[src/rtl/seg7_scan_ctrl.sv]
// seg7_scan_ctrl: scans a bank of common-anode 7-segment digits that share one
// segment bus, with per-digit enable, global blanking and PWM brightness.
module seg7_scan_ctrl #(
  parameter int unsigned NDIG     = 4,
  parameter int unsigned TICK_DIV = 50000,
  parameter int unsigned PWM_BITS = 4
) (
  input  logic                      clk,
  input  logic                      rst_n,
  input  logic                      wr_en,
  input  logic [$clog2(NDIG)-1:0]   wr_addr,
  input  logic [3:0]                wr_data,
  input  logic                      wr_dp,
  input  logic                      blank_all,
  input  logic [NDIG-1:0]           dig_en,
  input  logic [PWM_BITS-1:0]       bright,
  output logic [6:0]                seg,
  output logic                      dp,
  output logic [NDIG-1:0]           an,
  output logic [$clog2(NDIG)-1:0]   slot,
  output logic                      frame_done
);

  localparam int unsigned SW = $clog2(NDIG);
  localparam int unsigned PW = $clog2(TICK_DIV);

  logic [PW-1:0]       presc;
  logic [PWM_BITS-1:0] pwm;
  logic [3:0]          val [NDIG];
  logic [NDIG-1:0]     dpv;

  logic                tick_c;
  logic                last_slot_c;
  logic                wr_ok_c;
  logic                on_c;
  logic [6:0]          dec_c;

  // Slot timing, write qualification and the per-cycle digit on-condition
  always_comb begin
    tick_c      = 1'b0;
    last_slot_c = 1'b0;
    wr_ok_c     = 1'b0;
    on_c        = 1'b0;
    tick_c      = (presc == PW'(TICK_DIV - 1));
    last_slot_c = (slot == SW'(NDIG - 1));
    wr_ok_c     = wr_en && (32'(wr_addr) < NDIG);
    // presc == 0 is the dead cycle at the start of each slot (anti-ghosting)
    on_c        = dig_en[slot] && !blank_all && (presc != '0) &&
                  ((pwm < bright) || (bright == '1));
  end

  // Hex-to-segment decode of the digit in the current slot (g..a, active-low)
  always_comb begin
    dec_c = 7'h7F;
    case (val[slot])
      4'h0:    dec_c = 7'b1000000;
      4'h1:    dec_c = 7'b1111001;
      4'h2:    dec_c = 7'b0100100;
      4'h3:    dec_c = 7'b0110000;
      4'h4:    dec_c = 7'b0011001;
      4'h5:    dec_c = 7'b0010010;
      4'h6:    dec_c = 7'b0000010;
      4'h7:    dec_c = 7'b1111000;
      4'h8:    dec_c = 7'b0000000;
      4'h9:    dec_c = 7'b0010000;
      4'hA:    dec_c = 7'b0001000;
      4'hB:    dec_c = 7'b0000011;
      4'hC:    dec_c = 7'b1000110;
      4'hD:    dec_c = 7'b0100001;
      4'hE:    dec_c = 7'b0000110;
      default: dec_c = 7'b0001110;
    endcase
  end

  // Prescaler, slot counter, frame pulse and free-running PWM counter
  always_ff @(posedge clk) begin
    if (!rst_n) begin
      presc      <= '0;
      slot       <= '0;
      pwm        <= '0;
      frame_done <= 1'b0;
    end else begin
      presc      <= tick_c ? '0 : presc + PW'(1);
      pwm        <= pwm + PWM_BITS'(1);
      frame_done <= tick_c && last_slot_c;
      if (tick_c) begin
        slot <= last_slot_c ? '0 : slot + SW'(1);
      end
    end
  end

  // Digit register file; out-of-range addresses leave every entry untouched
  always_ff @(posedge clk) begin
    if (!rst_n) begin
      for (int i = 0; i < int'(NDIG); i++) begin
        val[i] <= '0;
      end
      dpv <= '0;
    end else if (wr_ok_c) begin
      val[wr_addr] <= wr_data;
      dpv[wr_addr] <= wr_dp;
    end
  end

  // Registered pin stage: one clock from counter/register state to the pins
  always_ff @(posedge clk) begin
    if (!rst_n) begin
      seg <= 7'h7F;
      dp  <= 1'b1;
      an  <= '1;
    end else begin
      seg <= on_c ? dec_c : 7'h7F;
      dp  <= on_c ? ~dpv[slot] : 1'b1;
      an  <= on_c ? ~(NDIG'(1) << slot) : '1;
    end
  end

endmodule

[config.mk]
export PLATFORM = ihp-sg13g2
export DESIGN_NAME = seg7_scan_ctrl
export DESIGN_NICKNAME = d
export VERILOG_FILES = /design/src/rtl/seg7_scan_ctrl.sv
export SDC_FILE = /design/constraint.sdc
export NUM_CORES = 1
export LEC_CHECK = 0
export BUFFER_PORTS_ARGS = -buffer_cell sg13g2_buf_4
export CAP_MARGIN = 20
export CORE_MARGIN = 20
export CORE_UTILIZATION = 30
export CTS_CLUSTER_SIZE = 7
export DETAILED_ROUTE_END_ITERATION = 12
export PLACE_DENSITY = 0.53
export SYNTH_ARGS = -nofsm -noshare
export SYNTH_HDL_FRONTEND = slang
export SYNTH_SLANG_ARGS = --single-unit
[constraint.sdc]
create_clock -name clk -period 1.4 [get_ports clk]
set_clock_uncertainty 0.05 [all_clocks]
set_input_delay 0.28 -clock clk [delete_from_list [all_inputs] [get_ports clk]]
set_output_delay 0.28 -clock clk [all_outputs]
set_load 0.02 [all_outputs]
Yosys cells after proc, flatten, opt, wreduce, memory -nomap -nowiden
Memories as Yosys holds them, arrays and structs flattened. A register that Yosys moved wholly into a read port is not among the register bits.
Index checks and enable logic that the tools add are counted.
{"block": "classes", "n_mux": 17, "bitwise_logic": 3, "n_eq_ne": 3, "shifts": 1, "addsub": 3, "reduce_logical": 12, "order_cmp": 4}
{"cell": "adder 16 x 1 -> 16 bit (second input constant)", "n": 1}
{"cell": "equality test 16 bit (second input constant)", "n": 1}
{"cell": "nonzero test 16 bit", "n": 1}
{"cell": "2-to-1 mux 1 bit", "n": 8}
{"cell": "2-to-1 mux 2 bit", "n": 4}
{"cell": "less-than comparator 2 x 3 -> 1 bit (second input constant)", "n": 2}
{"cell": "logical AND 1 bit", "n": 5}
{"cell": "adder 4 x 1 -> 4 bit (second input constant)", "n": 1}
{"cell": "binary-select mux 1 bit (select 2 bit)", "n": 2}
{"cell": "bitwise mux 4 bit", "n": 1}
{"cell": "equality test 4 bit (second input constant)", "n": 1}
{"cell": "less-than comparator 4 bit", "n": 1}
{"cell": "2-to-1 mux 4 bit", "n": 1}
{"cell": "inverter 4 bit", "n": 1}
{"cell": "OR reduction 4 bit", "n": 1}
{"cell": "left shift 1 x 2 -> 4 bit (first input constant)", "n": 1}
{"cell": "adder 2 x 1 -> 2 bit (second input constant)", "n": 1}
{"cell": "demux 1 bit (select 2 bit)", "n": 1}
{"cell": "equality test 2 bit (second input constant)", "n": 1}
{"cell": ">= comparator 2 x 1 -> 1 bit (second input constant)", "n": 1}
{"cell": "logical NOT 1 bit", "n": 2}
{"cell": "inverter 1 bit", "n": 2}
{"cell": "AND reduction 2 bit", "n": 1}
{"cell": "OR reduction 2 bit", "n": 1}
{"cell": "logical OR 1 bit", "n": 1}
{"block": "totals", "elab_cells": 52, "n_memories": 2, "mem_bits_rw": 16, "rom_bits": 112, "out_inout_bits": 15, "ff_bits": 32}
{"name": "(name not given)", "depth": 16, "width": 7, "rd": 1, "rd_ports_with_merged_regs": 1, "wr": 0, "line_no": "55", "source": "case (val[slot])"}
{"name": "val", "depth": 4, "width": 4, "rd": 1, "rd_ports_with_merged_regs": 1, "wr": 4, "line_no": "29", "source": "logic [3:0] val [NDIG];"}

Depth between registers and ports, before layout
Gate-level depths: netlist (run 1).
{"block": "depth", "depth_word": 7, "mapped_depth": 7, "ltp_nobuf": 5}

Worst setup path after synthesis (run 1)
Ideal clock, no wire load.
{"block": "synth_path", "kind": "flip-flop to flip-flop", "start": "register slot[0]", "end": "register seg[0]", "slack_ps": 228, "n_path_buf": 2, "setup_ps": 133, "path_stages_with_launch": 7, "t_arrival_ps": 988, "required_time_ps": 1217, "cell_sequence": "dfrbpq_1 buf_8 mux4_1 nand4_1 a221oi_1 buf_2 nand4_1"}
{"block": "synth_between", "elab_chain_len": 7}
{"item": "start, declared", "line_no": "20", "source": "output logic [$clog2(NDIG)-1:0] slot,"}
{"item": "start signal, assigned", "line_no": "87", "source": "slot <= last_slot_c ? '0 : slot + SW'(1);"}
{"item": "binary-select mux 1 bit (select 2 bit)", "line_no": "48", "source": "on_c = dig_en[slot] && !blank_all && (presc != '0) &&"}
{"item": "2-to-1 mux 1 bit (implied by the code)", "line_no": "48"}
{"item": "logical AND 1 bit (3 in series)", "line_no": "48"}
{"item": "AND reduction 2 bit (no line)"}
{"item": "logical NOT 1 bit (no line)"}
{"item": "end, declared", "line_no": "17", "source": "output logic [6:0] seg,"}
No other way between the ends. The select of a mux whose other input is x is not followed.
A chain may end at the register's enable or synchronous reset.

==> metrics.txt, run 1 <==
Die Y=171 µm; Crit Path Max Fanout=7; largest cells by area after synthesis=dfrbpq_1, mux2_1, and2_1; Required @ worst endpoint=between 1.5 and 2 ns; FF-to-FF End=seg[2]; Synth top area share=54.7%; grt Metal4 use=0%; antenna cells=0; clk sinks=57; Hold Path Class=in2reg; DRC=0; TritonCTS buffer count=17; total track usage=4.14%; hold path depth=2; FF-to-FF path depth=6; Nets=393; Post-CTS Setup Bufs=0; Gate power share=5.0%; Post-Syn Area=5110 µm²; CTS tree=done; Reg2Reg Setup Slack=0.12 ns; P_leak=0.638 µW; worst skew pair latency=about 0.33 ns; RSZ-0062 raised after global routing=no; hold path startpoint=rst_n; Slew HR=between 80 and 90%; Clock Power Share=35.8%; actual slew at the worst max-slew pin=around 0.34 ns; WL final=7.93 mm; Site Rows=33; Sequential Power Share=59.2%; layer with the highest usage=Metal2; largest net degree at the start of global routing=17; most frequent cells in the layout=dfrbpq_1, tiehi, buf_4; DR iter-0 viols=64; gp weighted congestion=0.498; post-DR wirelength/cell=approximately 21 µm; hold_buf cts=0; switching part of the total=15.3%; GRT overflow=0; io pins=34; Clock Path Buffers=2; hold endpoint=pwm[1]; setup_tns=0 ns; Antenna Nets Post-Route=0; P_sw=575 µW; Syn Inst Count=around 260; Resized cells post-CTS=0; Mean Syn Cell Area=20.0 µm²; fin area=6460 µm²; DR vias=1915; clk slew on worst S/H paths=0.03 ns; GRT Metal2 Usage=approximately 9.0%; # Taps=0; GR Util Metal3=7.65%; share of cells above drive strength 1=15.6%; Starting Density=31.5%; Peak VDD IR=5.86 mV; clk root buf=buf_4; Crit Path Class=reg2reg; DR vias/cell=5.05; Detail Placement HPWL=a little over 6 mm; synth warn=1; library cells used by synthesis=30; IO Port Bufs=33; pwr dens=581 nW/µm²; Seq/Total Area, Yosys=a little over half; H-tree Lvls=4; synthesized flop and latch total=57; violated checks=max-fanout violations; Internal=3180 µW; count of final hold-check violations=0; Final Critical Period=1.28 ns; crit end category=register; max-slew violations=0; status=finished with violations; DRT Pass-1 Iters=4; Die X=171 µm; core area=16200 µm²; max_cap viols=0; period utilization=91.2%; dpl cell area=6030 µm²; Yosys top cell by area=dfrbpq_1; DIE AREA=29100 µm²; # setup viols final=0; Syn-to-layout area delta=26.5%; vias in the first global route=between 2000 and 2500; max frequency=a little under 0.8 GHz; max-fanout violation count=1; startpoint types=register; Critical Path AT=1.43 ns; first-pass GRT wire length=13.0 mm; initial antenna violation count=0
==> how the worst max path moves through the flow <==
stage,endpoint,cells past startpoint
2_1_floorplan,seg[0],6
3_3_place_gp,seg[0],7
3_5_place_dp,seg[0],7
4_1_cts,seg[2],6
5_1_grt,seg[2],7
6_report,seg[2],6
==> cell families (layout without fill, tap and decap cells) <==
| logic type | Yosys count | count (layout) | share of synthesized area [%] |
|---|---|---|---|
| simple gates | 119 | 119 | 21.2 |
| flops | 57 | 57 | 54.7 |
| mux | 28 | 28 | 12.3 |
| buf+inv | 21 | 88 | 3.94 |
| xor+xnor | 20 | 20 | 5.68 |
| compound gates | 10 | 10 | 2.09 |
| other cells | 1 | 57 | 0.142 |
==> cell type report <==
| type | instances | area [µm²] |
|---|---|---|
| Fill cell | 1030 | 9760 |
| Sequential cell | 57 | 2790 |
| Multi-Input combinational cell | 177 | 2110 |
| Timing Repair Buffer | 56 | 675 |
| Tie cell | 57 | 414 |
| Clock buffer | 17 | 392 |
| Inverter | 8 | 45.4 |
| Clock inverter | 7 | 38.1 |
==> synthesized netlist by cell type, drive strengths merged <==
library cell and number:
a22oi 2, tiehi 1, or2 2, nand2b 11, a221oi 1, a21o 2
inv 8, nor3 7, mux4 6, nor2b 6, or4 2, and4 1
nor2 18, nand3b 2, xor2 9, nand3 17, dfrbpq 57, o21ai 5
xnor2 11, buf 13, nor4 3, nand4 6, and2 30, mux2 22
nand2 14
==> metal layers <==
| metal | up-vias | part of all wire, % | routed length (µm) |
|---|---|---|---|
| Metal2 | 794 | 46 | 3690 |
| Metal4 | 0 | 0.69 | 55 |
| Metal1 | 1109 | - | - |
| Metal5 | - | 0 | 0 |
| Metal3 | 12 | 53 | 4190 |
==> power by group through the flow <==
| stage | Combinational, µW | Clock (µW) | Sequential [µW] |
|---|---|---|---|
| after floorplan | 114 | 0 | 2240 |
| after global placement | 189 | 0 | 2240 |
| after detailed placement | 189 | 0 | 2240 |
| after CTS | 190 | 1390 | 2220 |
| after global routing | 211 | 1470 | 2220 |
| final | 189 | 1340 | 2220 |
==> registers in the layout, indices dropped and copies added, names as in the netlist, 2 cells and up, named ones only <==
| name | cells |
|---|---|
| an | 4 |
| dpv | 4 |
| presc | 16 |
| pwm | 4 |
| seg | 7 |
| slot | 2 |
| val | 16 |
==> critical path: stages (launching register included) <==
cell and delay [ns]:
dfrbpq_1 0.30, mux4_1 0.38, buf_1 0.11, or2_1 0.11, o21ai_1 0.09, nand2_1 0.07
nand3_1 0.05
==> per-stage QoR <==
| stage | util (%) | total power, µW | worst slack (ns) | cells | hold WS [ns] |
|---|---|---|---|---|---|
| after detailed placement | 37.2 | 2430 | 0.0678 | 355 | 0.254 |
| after global routing | 39.8 | 3900 | 0.0102 | 379 | 0.0569 |
| after floorplan | - | 2360 | 0.228 | 312 | 0.222 |
| after global placement | 37.2 | 2430 | 0.0783 | 355 | 0.257 |
| after CTS | 39.8 | 3800 | 0.0949 | 379 | 0.0703 |
| final | 39.8 | 3760 | 0.123 | 379 | 0.0842 |
No activity file was read; power rests on OpenSTA's default activity.
==> inputs of run 2 (changes only) <==
--- a/config.mk
+++ b/config.mk
@@ -5,6 +5,7 @@
 export SDC_FILE = /design/constraint.sdc
 export NUM_CORES = 1
 export LEC_CHECK = 0
+export ABC_AREA = 1
 export BUFFER_PORTS_ARGS = -buffer_cell sg13g2_buf_4
 export CAP_MARGIN = 20
 export CORE_MARGIN = 20
==> metrics.txt, run 2 <==
Clock Path Buffers=2 (unchanged); cells along the critical path=nand2_2, nor3_2, nand4_1, nor3_2, nand3_1, nor3_2, nand2_2, nand2b_2, nor2b_2; DRC=0 (unchanged); DIE AREA=28200 µm² (-3.0%); Final WS setup=0.0325 ns (-0.0910 ns); actual slew at the worst max-slew pin=0.299 ns (-0.0413 ns); GRT Metal2 Usage=11.3% (+2.2 points); Crit Path Class=reg2reg; max-fanout violation count=1 (unchanged); worst path bufs/invs=0 (-1); Slew HR=88.1% (+1.6 points); synth warn=1 (unchanged); max-slew violations=0 (unchanged); Final Critical Period=1.37 ns (+0.0910 ns); DR vias=2287 (+19%); simple-gate share of the synthesized area=25.8% (+4.6 points); vias in the first global route=2405 (+13%); share of cells above drive strength 1=14.2% (-1.4 points); GR Util Metal3=6.95% (-0.70 points); IO Port Bufs=33 (unchanged); most frequent cells in the layout=tiehi, inv_1, dfrbpq_1; hold_buf cts=0 (unchanged); CP max stage cell=dfrbpq_2; grt Metal4 use=0% (unchanged); GRT overflow=0 (unchanged); count of final hold-check violations=0 (unchanged); most common cell after layout, fill and taps aside=tiehi; post-synthesis mux area share=1.48% (-11 points); largest net degree at the start of global routing=17 (unchanged); Site Rows=33 (unchanged); post-DR wirelength/cell=19.0 µm (-9.4%); P_leak=0.622 µW (-2.7%); Syn Inst Count=314 (+23%); antenna cells=0 (unchanged); library cells used by synthesis=24 (-20%); io pins=34 (unchanged); first-pass GRT wire length=13.9 mm (+6.3%); ys flop type=dfrbpq_1; pre-CTS setup slack=0.0780 ns (+0.0103 ns); period utilization=97.7% (+6.5 points); TritonCTS buffer count=17 (unchanged); initial antenna violation count=0 (unchanged); Nets=459 (+17%); DRT Pass-1 Iters=4 (unchanged); # Taps=0 (unchanged); clk slew on worst S/H paths=0.03 ns (about the same); synthesized flop and latch total=57 (unchanged); Antenna Nets Post-Route=0 (unchanged); Synth top area share=56.9% (+2.2 points); largest family of logic cells by synthesized area=simple AND/OR/NAND/NOR gates; Syn-to-layout area delta=30.0%; violated checks=max-fanout violations; Crit path top cell by count=nor3_2; count leader, synth=dfrbpq_1; core area=15900 µm² (-1.8%); Crit Path Max Fanout=4 (-3); worst skew pair latency=0.33 ns (about the same); total track usage=4.43% (+0.29 points); Synth top cells by count=dfrbpq_1, inv_1, nand2_1; RSZ-0062 raised after global routing=yes; CTS tree=done; pwr dens=588 nW/µm² (+1.3%); complex-gate fraction of the synthesized area=9.24% (+7.1 points); Metal3 wire len=3.67 mm (-12%); largest cells by area after synthesis=dfrbpq_1, nand2_1, nor2_1; biggest regs=presc (16), val (16), seg (7); startpoint types=register; clk root buf=buf_4; max frequency=0.731 GHz (-6.7%); DR vias/cell=5.14 (+1.7%); fraction of synthesized cell area in xor and xnor cells=0.296% (-5.4 points); WL Metal4=108 µm (+96%); hold slack=0.139 ns (+0.0552 ns); Die Y=168 µm (-1.5%); CP delay by family, top=simple AND/OR/NAND/NOR gates; Starting Density=30.8% (-0.67 points); clk sinks=57 (unchanged); Seq/Total Area, Yosys=56.9% (+2.2 points); H-tree Lvls=4 (unchanged); Critical Path AT=1.53 ns (+0.10 ns); CP max stage delay=0.19 ns (-0.19 ns); max_cap viols=0 (unchanged); Post-Syn Area=4910 µm² (-3.9%); gp weighted congestion=0.485 (-2.7%); WL final=8.44 mm (+6.4%); # setup viols final=0 (unchanged); Required @ worst endpoint=1.56 ns (about the same); Die X=168 µm (-1.5%); DRT Metal2 WL=4.66 mm (+26%); Mean Syn Cell Area=15.6 µm² (-22%); Hold Path Class=in2reg; Peak VDD IR=4.97 mV (-15%); DR iter-0 viols=106 (+66%); crit end category=register; Yosys top cell by area=dfrbpq_1; layer with the highest usage=Metal2; status=finished with violations; Detail Placement HPWL=6.74 mm (+10%)
-- run 2: cell count changes after synthesis, sizes merged, moves of 12 or more --
| cell | previous run | this run |
|---|---|---|
| inv | 8 | 49 |
| nand2 | 14 | 51 |
| and2 | 30 | 0 |
| o21ai | 5 | 28 |
| nor2 | 18 | 38 |
| mux2 | 22 | 4 |
| nor3 | 7 | 23 |
| a21oi | 0 | 12 |
-- run 2: cell type report --
type / count / area (µm²)
clock inverter: 7 / 38.1
fill: 1033 / 9550
clock buffer: 17 / 392
timing repair buffer: 56 / 666
sequential: 57 / 2800
multi-input combinational: 202 / 1810
inverter: 49 / 267
tie: 57 / 414
-- run 2: final timing paths --
| check | slack [ns] | cells after the start | end | startpoint |
|---|---|---|---|---|
| worst min-delay path | 0.14 | 3 | dpv[2] | wr_dp |
| worst min register to register | 0.24 | 1 | pwm[3] | pwm[3] |
| worst max-delay path | 0.03 | 9 | presc[15] | presc[0] |
| worst max register to register | 0.03 | 9 | presc[15] | presc[0] |
-- run 2: logic make-up (layout without fill, tap and decap cells) --
| kind of cell | count (synthesis) | in the layout |
|---|---|---|
| AND/OR/NAND/NOR | 149 | 149 |
| flip-flops | 57 | 57 |
| buffers and inverters | 54 | 129 |
| AO/OA/AOI/OAI | 48 | 48 |
| multiplexers | 4 | 4 |
| other | 1 | 57 |
| XOR/XNOR | 1 | 1 |
-- run 2: power by group --
group	internal, µW	total, µW	switching, µW
combinational	71.4	167	96.1
clock	874	1360	490
sequential	2210	2220	12.4
total	3150	3750	598
-- run 2: per-stage QoR --
| step | std cells | total power (µW) | utilization, % | setup TNS (ns) | instance area [µm²] |
|---|---|---|---|---|---|
| 2_1_floorplan | 370 | 2330 | - | 0 | 5310 |
| 3_3_place_gp | 416 | 2400 | 37.1 | 0 | 5900 |
| 3_5_place_dp | 416 | 2400 | 37.1 | 0 | 5900 |
| 4_1_cts | 440 | 3780 | 39.8 | 0 | 6330 |
| 5_1_grt | 445 | 3900 | 40.1 | -0.0952 | 6380 |
| 6_report | 445 | 3750 | 40.1 | 0 | 6380 |
-- run 2: worst min-delay path, stage by stage --
cell and delay, ns:
buf_4 0.06, nand2_1 0.08, o21ai_1 0.06
-- run 2: repair_timing --
action,in CTS,in global routing
resized for setup,0,5
setup endpoints to repair,0,15
setup buffers,0,5
-- run 2: layer usage --
layer / vias to the layer above / part of all wire (%)
Metal4: 0 / 1.3
Metal3: 34 / 44
Metal2: 984 / 55
Metal5: - / 0
Metal1: 1269 / -
